**src/rtl/regdst_pipe_ctrl_pkg.sv**
```systemverilog
// rtl/regdst_pipe_ctrl_pkg.sv - shared opcodes, widths and decode helper for regdst_pipe_ctrl
package regdst_pipe_ctrl_pkg;

  localparam int REG_W_DEF = 5;
  localparam int OP_W_DEF  = 6;

  localparam logic [5:0] OP_RTYPE = 6'b000000;
  localparam logic [5:0] OP_LW    = 6'b100011;
  localparam logic [5:0] OP_SW    = 6'b101011;
  localparam logic [5:0] OP_BEQ   = 6'b000100;
  localparam logic [5:0] OP_ADDI  = 6'b001000;

  // Control bits derived from the ID opcode
  typedef struct packed {
    logic sel;      // 1 = destination is rd, 0 = rt
    logic wr;       // instruction writes the register file
    logic memread;  // instruction is a load
    logic uses_rt;  // rt is a source operand (hazard compare must include it)
  } dec_t;

  function automatic dec_t decode_op(input logic [5:0] op);
    dec_t d;
    d = '0;
    case (op)
      OP_RTYPE: begin d.sel = 1'b1; d.wr = 1'b1; d.uses_rt = 1'b1; end
      OP_LW:    begin d.wr = 1'b1; d.memread = 1'b1; end
      OP_ADDI:  begin d.wr = 1'b1; end
      OP_SW,
      OP_BEQ:   begin d.uses_rt = 1'b1; end
      default:  d = '0;
    endcase
    return d;
  endfunction

endpackage

```
**src/rtl/regdst_pipe_ctrl_bottom_mux.sv**
```systemverilog
// rtl/regdst_pipe_ctrl_bottom_mux.sv - 2:1 destination-register mux (a when sel=1, else b)
module bottom_mux #(
  parameter int W = 5
) (
  input  logic [W-1:0] a,
  input  logic [W-1:0] b,
  input  logic         sel,
  output logic [W-1:0] y
);

  assign y = sel ? a : b;

endmodule

```
**src/rtl/regdst_pipe_ctrl.sv**
```systemverilog
// rtl/regdst_pipe_ctrl.sv - destination-register decode, load-use stall and ID/EX..MEM/WB dest pipeline
module regdst_pipe_ctrl
  import regdst_pipe_ctrl_pkg::*;
#(
  parameter int REG_W = REG_W_DEF,
  parameter int OP_W  = OP_W_DEF
) (
  input  logic             clk,
  input  logic             rst_n,
  input  logic             id_valid,
  input  logic [OP_W-1:0]  id_opcode,
  input  logic [REG_W-1:0] id_rs,
  input  logic [REG_W-1:0] id_rt,
  input  logic [REG_W-1:0] id_rd,
  input  logic             flush,
  output logic             regdst_sel,
  output logic             stall,
  output logic [REG_W-1:0] ex_dest,
  output logic             ex_regwrite,
  output logic             ex_memread,
  output logic [REG_W-1:0] mem_dest,
  output logic             mem_regwrite,
  output logic [REG_W-1:0] wb_dest,
  output logic             wb_regwrite
);

  dec_t             w_dec;
  logic [REG_W-1:0] w_dest;
  logic             w_regwrite;
  logic             w_hit;
  logic             w_bubble;

  logic [REG_W-1:0] r_ex_dest;
  logic             r_ex_regwrite;
  logic             r_ex_memread;
  logic [REG_W-1:0] r_mem_dest;
  logic             r_mem_regwrite;
  logic [REG_W-1:0] r_wb_dest;
  logic             r_wb_regwrite;

  assign w_dec      = decode_op(6'(id_opcode));
  assign regdst_sel = w_dec.sel;

  bottom_mux #(.W(REG_W)) u_bottom_mux (
    .a   (id_rd),
    .b   (id_rt),
    .sel (regdst_sel),
    .y   (w_dest)
  );

  // Writes to r0 are architecturally discarded, so never flag them as writes
  assign w_regwrite = w_dec.wr & (w_dest != '0);

  // Only the ID/EX occupant is compared; older loads are covered by forwarding
  assign w_hit = (r_ex_dest == id_rs) | (w_dec.uses_rt & (r_ex_dest == id_rt));
  // A flushed ID instruction is being discarded anyway, so it never stalls
  assign stall = id_valid & ~flush & r_ex_memread & (r_ex_dest != '0) & w_hit;

  assign w_bubble = flush | stall | ~id_valid;

  // Three pipeline stages; later stages keep advancing while ID/EX takes a bubble
  always_ff @(posedge clk or negedge rst_n) begin
    if (!rst_n) begin
      r_ex_dest      <= '0;
      r_ex_regwrite  <= 1'b0;
      r_ex_memread   <= 1'b0;
      r_mem_dest     <= '0;
      r_mem_regwrite <= 1'b0;
      r_wb_dest      <= '0;
      r_wb_regwrite  <= 1'b0;
    end else begin
      if (w_bubble) begin
        r_ex_dest     <= '0;
        r_ex_regwrite <= 1'b0;
        r_ex_memread  <= 1'b0;
      end else begin
        r_ex_dest     <= w_dest;
        r_ex_regwrite <= w_regwrite;
        r_ex_memread  <= w_dec.memread;
      end
      r_mem_dest     <= r_ex_dest;
      r_mem_regwrite <= r_ex_regwrite;
      r_wb_dest      <= r_mem_dest;
      r_wb_regwrite  <= r_mem_regwrite;
    end
  end

  assign ex_dest      = r_ex_dest;
  assign ex_regwrite  = r_ex_regwrite;
  assign ex_memread   = r_ex_memread;
  assign mem_dest     = r_mem_dest;
  assign mem_regwrite = r_mem_regwrite;
  assign wb_dest      = r_wb_dest;
  assign wb_regwrite  = r_wb_regwrite;

endmodule

```
**config.mk**
```make
export PLATFORM = ihp-sg13g2
export DESIGN_NAME = regdst_pipe_ctrl
export DESIGN_NICKNAME = d
export VERILOG_FILES = /design/src/rtl/regdst_pipe_ctrl_pkg.sv /design/src/rtl/regdst_pipe_ctrl_bottom_mux.sv /design/src/rtl/regdst_pipe_ctrl.sv
export SDC_FILE = /design/constraint.sdc
export NUM_CORES = 1
export LEC_CHECK = 0
export BUFFER_PORTS_ARGS = -buffer_cell sg13g2_buf_2
export CORE_AREA = 20 20 83 86
export DETAILED_ROUTE_END_ITERATION = 7
export DIE_AREA = 0 0 103 106
export MAX_ROUTING_LAYER = Metal4
export PLACE_DENSITY = 0.72
export SYNTH_ARGS = -nofsm -noshare
export SYNTH_HDL_FRONTEND = slang
export SYNTH_SLANG_ARGS = --single-unit
export TNS_END_PERCENT = 20
```
**constraint.sdc**
```tcl
create_clock -name clk -period 1.3 [get_ports clk]
set_input_delay 0.13 -clock clk [delete_from_list [all_inputs] [get_ports clk]]
set_output_delay 0.13 -clock clk [all_outputs]
set_load 0.005 [all_outputs]
```
==> results of run 1 <==
## metal layers
metal,up-vias,part of all wire (%),wire [µm],track usage (%)
Metal5,-,0,0,-
Metal3,4,51,1773,8.361
Metal2,307,48,1667,10.90
Metal1,403,-,-,-
Metal4,0,0.29,10,0
## flip-flops by register name, summed over array words and instances, names as in the netlist
| signal | flops |
|---|---|
| ex_memread | 1 |
| mem_dest | 5 |
| ex_regwrite | 1 |
| wb_regwrite | 1 |
| wb_dest | 5 |
| mem_regwrite | 1 |
| ex_dest | 5 |
## metrics by stage
stage | setup slack (ns) | total power [mW]
after detailed placement | 0.2029 | 0.9221
after global placement | 0.2202 | 0.9194
after floorplan | 0.3700 | 0.8621
after CTS | 0.01698 | 1.113
after global routing | -0.004215 | 1.148
final | 0.1229 | 1.107
## final timing paths
check | end | slack, ns
worst max-delay path | stall | 0.12
worst min-delay path | wb_dest[4]$_DFF_PN0_ | 0.14
worst max register to register | ex_dest[1]$_DFF_PN0_ | 0.25
worst min register to register | mem_regwrite$_DFF_PN0_ | 0.21
max in group asynchronous | ex_memread$_DFF_PN0_ | 0.88
min in group clk | ex_regwrite$_DFF_PN0_ | 0.17
## cells in the final DEF (no fill, tap or decap), types with 3 or more instances in the layout
cell type	instances
and2_1	3
dfrbpq_1	18
xor2_1	9
buf_2	50
inv_1	14
nor4_1	3
nor3_1	7
nor4_2	3
mux2_2	5
## worst max-delay path: cells and delay by family (launching register included)
| family | cells | cell delay [ns] |
|---|---|---|
| AO/OA/AOI/OAI | 1 | 0.10 |
| buffers and inverters | 1 | 0.09 |
| AND/OR/NAND/NOR | 2 | 0.31 |
| XOR/XNOR | 1 | 0.13 |
| flip-flops | 1 | 0.23 |
## kinds of logic (layout without fill, tap and decap cells)
logic type	after synthesis	count (layout)	share of synthesized area, %
AND/OR/NAND/NOR	29	29	18.29
AO/OA/AOI/OAI	6	6	3.880
XOR/XNOR	9	9	7.982
multiplexers	6	6	7.206
flip-flops	19	19	56.87
buffers and inverters	15	66	5.765
## final cells by class
type                       count  area, µm²
timing repair buffer          47      422.8
fill                         221       1664
multi-input combinational     50      633.2
clock buffer                   5      45.36
sequential                    19      932.6
clock inverter                 1      5.443
inverter                      13      70.76
## where the power goes
group,switching (mW),internal (mW)
Clock,0.116,0.0786
Sequential,0.00790,0.808
Combinational,0.0451,0.0513
Total,0.169,0.938
==> results.yml, run 1 <==
logic_synthesis:
  ys_ff_latch: 19
  synth_cells: 84
  synth_area_per_cell_um2: 19.48
  yosys.area.top_type_share_pct: 56.87
  synth_fp_nets: 109
  synth_common_cells: "19 x dfrbpq_1, 13 x inv_1, 9 x xor2_1"
  synth.distinct_cells: 24
  yosysWarningCount: 1
  yosysMostFrequentCell: "dfrbpq_1"
  yosysTopAreaCell: "dfrbpq_1"
  synth.cell_area_um2: 1637
  seq_area_frac_synth_pct: 56.87
  synth_ff_type: "dfrbpq_1"
  synth.top_cells.by_area: "dfrbpq_1 57%, xor2_1 8.0%, mux2_2 6.1%"
cells_and_area:
  drive_above_1_share_pct: 43.70
  final_cells: 135
  finalNetCount: 161
  area_delta_synth_final_pct: 28.94
  final_area_um2: 2110
  n_antenna_cell: 0
  utilization_pct: 55.91
floorplan:
  core_area_um2: 3774
  dieHeight_um: 106
  pin_count: 46
  die_area_um2: 10920
  initial_utilization_pct: 43.37
  num_rows: 16
  tapCellCount: 0
  chipWidth_um: 103
critical_path:
  worst_path_max_delay_cell: "dfrbpq_1"
  path_cells: "xor2_1 > nor4_2 > nand4_1 > a21oi_1 > buf_2"
  timing.rr.start: "ex_dest[1]$_DFF_PN0_"
  crit_path_start_kind: "flip-flop"
  worst_path_largest_cell_delay_ns: 0.23
  critPathArrivalTime_ns: 1.05
  worst-setup-path-type: "reg -> out"
  cp.required_ns: 1.17
  reg2regPathDepth: 4
  crit_fanout: 5
  startpoint: "ex_dest[2]$_DFF_PN0_"
  end_kind: "output pin"
sta:
  finalCritPeriodShare_pct: 90.54
  timing.slew.headroom_pct: 91.29
  timing.hold.ws_ns: 0.1356
  max_freq_ghz: 0.8496
  tightest_slew_ns: 0.2183
  hold_viol: 0
  fin_crit_ns: 1.177
  tns_ns: 0
  finClkSkew_ns: 0.001828
  slew_violations: 0
  drv_fanout: 0
  finalSetupViolCount: 0
grt:
  grt_max_degree: 9
  grt_pass1_vias: 804
  antenna_found_initial: 0
  grt_pass1_wl_um: 5248
  grt_usage_pct: 6.646
  grt_overflow: 0
clock_tree:
  cts_inserted_buffers: 5
  insertion_delay_ns: 0.19
  cts_max_level: 2
  clkSinkCount: 19
  post-cts-setup-buffer-count: 0
  clock_path_buffers: 2
  cts_resized: 0
  clock-root-buffer: "buf_2"
  ctsHoldBuffers: 0
  cts_tree: "done"
  cts.reportedPaths.clkPinSlew_ns: 0.05
worst_hold_path:
  hp-class: "in -> async"
placed_design:
  gp_congestion: 0.7155
  place_area_um2: 2036
  place.detailed.hpwl_um: 2907
  portBuffers: 45
  dpl.cell_count: 129
flow_run:
  cap_violations: 0
power_and_ir_drop:
  ir_drop_mv: 1.735
  total_leakage_power_nw: 113.9
  p_per_area_nw_per_um2: 524.6
outcome:
  status: "finished clean"
drt:
  routed_via_density: 5.289
  detail-route-antenna-nets: 0
  vias: 714
  dr.pass1.iters: 4
  drc: 0
  drt_iter0_drc: 30
  finalWirelength_um: 3451
  routedWlPerCell_um: 25.56
Power figures use the tool's default switching activity.
==> run 2, diff against run 1 <==
--- a/config.mk
+++ b/config.mk
@@ -5,12 +5,13 @@
 export SDC_FILE = /design/constraint.sdc
 export NUM_CORES = 1
 export LEC_CHECK = 0
+export ABC_AREA = 1
 export BUFFER_PORTS_ARGS = -buffer_cell sg13g2_buf_2
 export CORE_AREA = 20 20 83 86
 export DETAILED_ROUTE_END_ITERATION = 7
 export DIE_AREA = 0 0 103 106
 export MAX_ROUTING_LAYER = Metal4
-export PLACE_DENSITY = 0.72
+export PLACE_DENSITY = 0.71
 export SYNTH_ARGS = -nofsm -noshare
 export SYNTH_HDL_FRONTEND = slang
 export SYNTH_SLANG_ARGS = --single-unit
==> results.yml, run 2 <==
cells_and_area:
  final_common_cell: "buf_2"
  drive_above_1_share_pct: 39.33
  finalNetCount: 176
  area_delta_synth_final_pct: 30.59
  final_cell_mix: "50 x buf_2, 17 x nand2_1, 16 x dfrbpq_1"
  final_area_um2: 2076
  n_antenna_cell: 0
  final_cells: 150
placed_design:
  portBuffers: 45
  place.detailed.hpwl_um: 2967
  dpl.cell_count: 144
  place_area_um2: 2019
  gp_congestion: 0.6755
  pre_cts_slack_ns: 0.2413
drt:
  finalWirelength_um: 3430
  drt_iter0_drc: 27
  vias: 735
  wl_metal2_um: 1555
  routed_via_density: 4.900
  routedWlPerCell_um: 22.87
  dr.pass1.iters: 4
  metal4WireLength_um: 58
  drc: 0
  detail-route-antenna-nets: 0
  wl_metal3_um: 1815
logic_synthesis:
  synth_cells: 96
  synth.distinct_cells: 16
  synth-xor-area-share_pct: 7.306
  synth_comb_area_leader: "simple AND/OR/NAND/NOR gates"
  synth_common_cells: "19 x dfrbpq_1, 17 x nand2_1, 14 x inv_1"
  synth-simple-area-share_pct: 25.91
  ys_ff_latch: 19
  synth_ff_type: "dfrbpq_1"
  synth.top_cells.by_area: "dfrbpq_1 59%, nand2_1 7.8%, xnor2_1 5.5%"
  yosysWarningCount: 1
  synth.cell_area_um2: 1589
  synth_compound_area_share_pct: 3.425
  synth_fp_nets: 121
  yosys.area.top_type_share_pct: 58.56
  yosysTopAreaCell: "dfrbpq_1"
  seq_area_frac_synth_pct: 58.56
  synthMuxAreaShare_pct: 0
  yosysMostFrequentCell: "dfrbpq_1"
  synth_area_per_cell_um2: 16.56
critical_path:
  worst_path_largest_cell_delay_ns: 0.25
  reg2regPathDepth: 8
  r2r_end: "ex_dest[2]$_DFF_PN0_"
  path_cells: "xnor2_1 > nand2_1 > nor2_1 > nand3_1 > nand2_1 > nand2_1 > inv_1 > buf_2"
  crit_path_start_kind: "flip-flop"
  end_kind: "output pin"
  crit_fanout: 5
  r2r_slack_ns: 0.33
  cp.required_ns: 1.17
  cpMostUsedCell: "nand2_1"
  worst-setup-path-type: "reg -> out"
  critPathArrivalTime_ns: 1.00
  timing.rr.start: "ex_dest[4]$_DFF_PN0_"
  worst_path_max_delay_cell: "dfrbpq_1"
floorplan:
  die_area_um2: 10920
  initial_utilization_pct: 42.12
  chipWidth_um: 103
  dieHeight_um: 106
  core_area_um2: 3774
  pin_count: 46
  num_rows: 16
  tapCellCount: 0
sta:
  drv_fanout: 0
  finClkSkew_ns: 0.003666
  timing.hold.ws_ns: 0.1579
  tns_ns: 0
  tightest_slew_ns: 0.2104
  slew_violations: 0
  finalCritPeriodShare_pct: 86.65
  rsz0062_at_grt: "false"
  max_freq_ghz: 0.8878
  setup_ws_ns: 0.1736
  fin_crit_ns: 1.126
  hold_viol: 0
  finalSetupViolCount: 0
  timing.slew.headroom_pct: 91.61
clock_tree:
  cts.reportedPaths.clkPinSlew_ns: 0.05
  insertion_delay_ns: 0.18
  clkSinkCount: 19
  post-cts-setup-buffer-count: 0
  cts_inserted_buffers: 5
  clock-root-buffer: "buf_2"
  cts_tree: "done"
  clock_path_buffers: 2
  cts_max_level: 2
worst_hold_path:
  hp-class: "in -> async"
flow_run:
  cap_violations: 0
grt:
  grt_max_degree: 9
  antenna_found_initial: 0
  grt_pass1_wl_um: 5392
  grt_usage_pct: 6.632
  grt_overflow: 0
  grt_pass1_vias: 821
power_and_ir_drop:
  ir_drop_mv: 3.003
  p_seq_share_pct: 74.0
  switchingPower_uw: 166.0
  pwr-share-comb_pct: 8.7
  sw_frac_of_total_pct: 15.02
  intPower_uw: 939.2
  clkPwrFrac_pct: 17.3
  p_per_area_nw_per_um2: 532.5
  total_leakage_power_nw: 115.1
outcome:
  status: "finished clean"
-- run 2: worst max-delay path by stage --
stage	start	to	slack, ns	depth (start not counted)
global route	ex_dest[2]$_DFF_PN0_	stall	0.01	8
global placement	id_opcode[1]	ex_regwrite$_DFF_PN0_	0.29	10
floorplan	ex_dest[2]$_DFF_PN0_	ex_dest[2]$_DFF_PN0_	0.45	8
CTS	ex_dest[2]$_DFF_PN0_	stall	0.11	8
detailed placement	id_opcode[1]	ex_regwrite$_DFF_PN0_	0.24	10
finish	ex_dest[4]$_DFF_PN0_	stall	0.17	8
-- run 2: routing by layer --
metal	share of wire (%)	GRT usage, %
Metal2	45	10.71
Metal4	1.7	0
Metal3	53	8.460
Metal5	0	-
-- run 2: kinds of logic (layout without fill, tap and decap cells) --
family | Yosys count | count (layout)
AOI/OAI and AO/OA | 6 | 6
xor gates and xnor gates | 8 | 8
buffers and inverters | 14 | 68
DFF | 19 | 19
and+or+nand+nor | 49 | 49
-- run 2: final cells by class --
class | count | area, µm²
inverters | 14 | 76.20
flip-flops and latches | 19 | 936.2
repair buffers | 48 | 430.0
fillers | 229 | 1698
multi-input cells | 63 | 582.4
clock inverters | 1 | 5.443
clock buffers | 5 | 45.36
-- run 2: critical path: cells and delay by family (launching register included) --
family	cells	cell delay (ns)
xor gates and xnor gates	1	0.12
DFF	1	0.25
buffers and inverters	2	0.12
and+or+nand+nor	5	0.33
-- run 2: power groups by stage --
stage / clock network (mW) / logic, mW / registers [mW]
4_1_cts: 0.200 / 0.0980 / 0.816
3_5_place_dp: 0 / 0.0977 / 0.828
5_1_grt: 0.227 / 0.108 / 0.817
3_3_place_gp: 0 / 0.0948 / 0.828
6_report: 0.191 / 0.0965 / 0.817
2_1_floorplan: 0 / 0.0389 / 0.827
-- run 2: through the flow --
step / power [mW] / util [%]
global route: 1.152 / 55.00
global placement: 0.9227 / 53.51
floorplan: 0.8660 / -
detailed placement: 0.9260 / 53.51
CTS: 1.114 / 54.86
finish: 1.105 / 55.00
-- run 2: repair_timing --
| item | 4_1_cts | 5_1_grt |
|---|---|---|
| gates resized for setup | 0 | 3 |
| endpoints found under the hold margin | 0 | 0 |
| hold buffers | 0 | 0 |
| setup endpoints to repair | 0 | 1 |
==> run 3, diff against run 2 <==
--- a/config.mk
+++ b/config.mk
@@ -8,6 +8,7 @@
 export ABC_AREA = 1
 export BUFFER_PORTS_ARGS = -buffer_cell sg13g2_buf_2
 export CORE_AREA = 20 20 83 86
+export CTS_BUF_LIST = sg13g2_buf_8
 export DETAILED_ROUTE_END_ITERATION = 7
 export DIE_AREA = 0 0 103 106
 export MAX_ROUTING_LAYER = Metal4
==> results.yml, run 3 (synthesized netlist as in run 2, its figures left out) <==
outcome:
  status: "finished clean"
sta:
  timing.slew.headroom_pct: 91.55
  rsz0062_at_grt: "false"
  max_freq_ghz: 0.9130
  finalSetupViolCount: 0
  fin_crit_ns: 1.095
  tns_ns: 0
  finClkSkew_ns: 0.001042
  hold_viol: 0
  drv_fanout: 0
  finalCritPeriodShare_pct: 84.26
  tightest_slew_ns: 0.2119
  timing.hold.ws_ns: 0.2050
  slew_violations: 0
placed_design:
  portBuffers: 45
  gp_congestion: 0.6755
  place.detailed.hpwl_um: 2967
  dpl.cell_count: 144
drt:
  drt_iter0_drc: 27
  vias: 733
  wl_metal2_um: 1540
  detail-route-antenna-nets: 0
  routedWlPerCell_um: 22.93
  drc: 0
  metal4WireLength_um: 78
  wl_metal3_um: 1821
  finalWirelength_um: 3440
  dr.pass1.iters: 4
  routed_via_density: 4.887
grt:
  grt_pass1_wl_um: 5436
  grt_overflow: 0
  grt_usage_pct: 6.754
  antenna_found_initial: 0
  grt_max_degree: 9
  grt_pass1_vias: 817
critical_path:
  crit_end: "stall"
  startpoint: "ex_dest[2]$_DFF_PN0_"
  r2r_slack_ns: 0.31
  cp.required_ns: 1.17
  end_kind: "output pin"
  worst-setup-path-type: "reg -> out"
  critPathArrivalTime_ns: 0.97
  timing.rr.start: "ex_dest[2]$_DFF_PN0_"
  crit_fanout: 5
  crit_path_start_kind: "flip-flop"
  reg2regPathDepth: 8
  r2r_end: "ex_dest[2]$_DFF_PN0_"
power_and_ir_drop:
  p_per_area_nw_per_um2: 625.0
  p_total_mw: 1.339
  total_leakage_power_nw: 114.7
  ir_drop_mv: 3.573
floorplan:
  pin_count: 46
  initial_utilization_pct: 42.12
  dieHeight_um: 106
  chipWidth_um: 103
  num_rows: 16
  tapCellCount: 0
  core_area_um2: 3774
  die_area_um2: 10920
clock_tree:
  cts_inserted_buffers: 5
  cts_max_level: 2
  clkSinkCount: 19
  ctsHoldBuffers: 0
  clock_path_buffers: 2
  post-cts-setup-buffer-count: 0
  cts.reportedPaths.clkPinSlew_ns: 0.02
  clock-root-buffer: "buf_8"
  insertion_delay_ns: 0.14
  cts_resized: 0
  cts_tree: "done"
flow_run:
  cap_violations: 0
cells_and_area:
  drive_above_1_share_pct: 37.33
  final_cells: 150
  n_antenna_cell: 0
  finalNetCount: 176
  final_cell_mix: "45 x buf_2, 19 x dfrbpq_1, 17 x nand2_1"
  area_delta_synth_final_pct: 34.82
  final_common_cell: "buf_2"
worst_hold_path:
  hp-class: "in -> async"
==> run 3: critical path, stage by stage (launching register included) <==
cell and delay, ns:
dfrbpq_1 0.23, xnor2_1 0.11, nand2_1 0.07, nor2b_1 0.07, nand3_1 0.10, nand2_1 0.04, nand2_1 0.08, inv_1 0.04
buf_2 0.08
==> run 3: power by group <==
| group | internal, mW | total (mW) | switching [mW] |
|---|---|---|---|
| logic | 0.0511 | 0.0965 | 0.0453 |
| registers | 0.814 | 0.822 | 0.00791 |
| clock network | 0.285 | 0.421 | 0.136 |
| total | 1.15 | 1.34 | 0.190 |
==> run 3: cell type report <==
class                           instances  area (µm²)
Fill cell                             217        1631
Sequential cell                        19       930.8
Multi-Input combinational cell         63       582.4
Timing Repair Buffer                   48       430.0
Clock buffer                            5       117.9
Inverter                               14       76.20
Clock inverter                          1       5.443
==> run 3: metrics by stage <==
step                      setup slack (ns)  util (%)  instance area (µm²)
after floorplan                     0.4453         -                 1589
after global placement              0.2877     53.51                 2019
after detailed placement            0.2413     53.51                 2019
after CTS                           0.1791     56.78                 2143
after global routing               0.04495     56.78                 2143
final                               0.2047     56.78                 2143
==> run 3: worst min-delay path by stage <==
stage                     slack (ns)                  start  cells after the start                endpoint
final                           0.21                  rst_n                      1    wb_dest[0]$_DFF_PN0_
after global placement          0.20  mem_dest[3]$_DFF_PN0_                      0    wb_dest[3]$_DFF_PN0_
after floorplan                 0.20  ex_regwrite$_DFF_PN0_                      0  mem_regwrite$_DFF_PN0_
after CTS                       0.20  mem_dest[0]$_DFF_PN0_                      0    wb_dest[0]$_DFF_PN0_
after detailed placement        0.20  mem_dest[0]$_DFF_PN0_                      0    wb_dest[0]$_DFF_PN0_
after global routing            0.21  ex_regwrite$_DFF_PN0_                      0  mem_regwrite$_DFF_PN0_
==> run 3: metal layers <==
| layer | share of wire [%] | GRT usage (%) | up-vias |
|---|---|---|---|
| Metal1 | - | - | 421 |
| Metal2 | 45 | 11.08 | 299 |
| Metal3 | 53 | 8.492 | 13 |
| Metal4 | 2.3 | 0 | 0 |
| Metal5 | 0 | - | - |
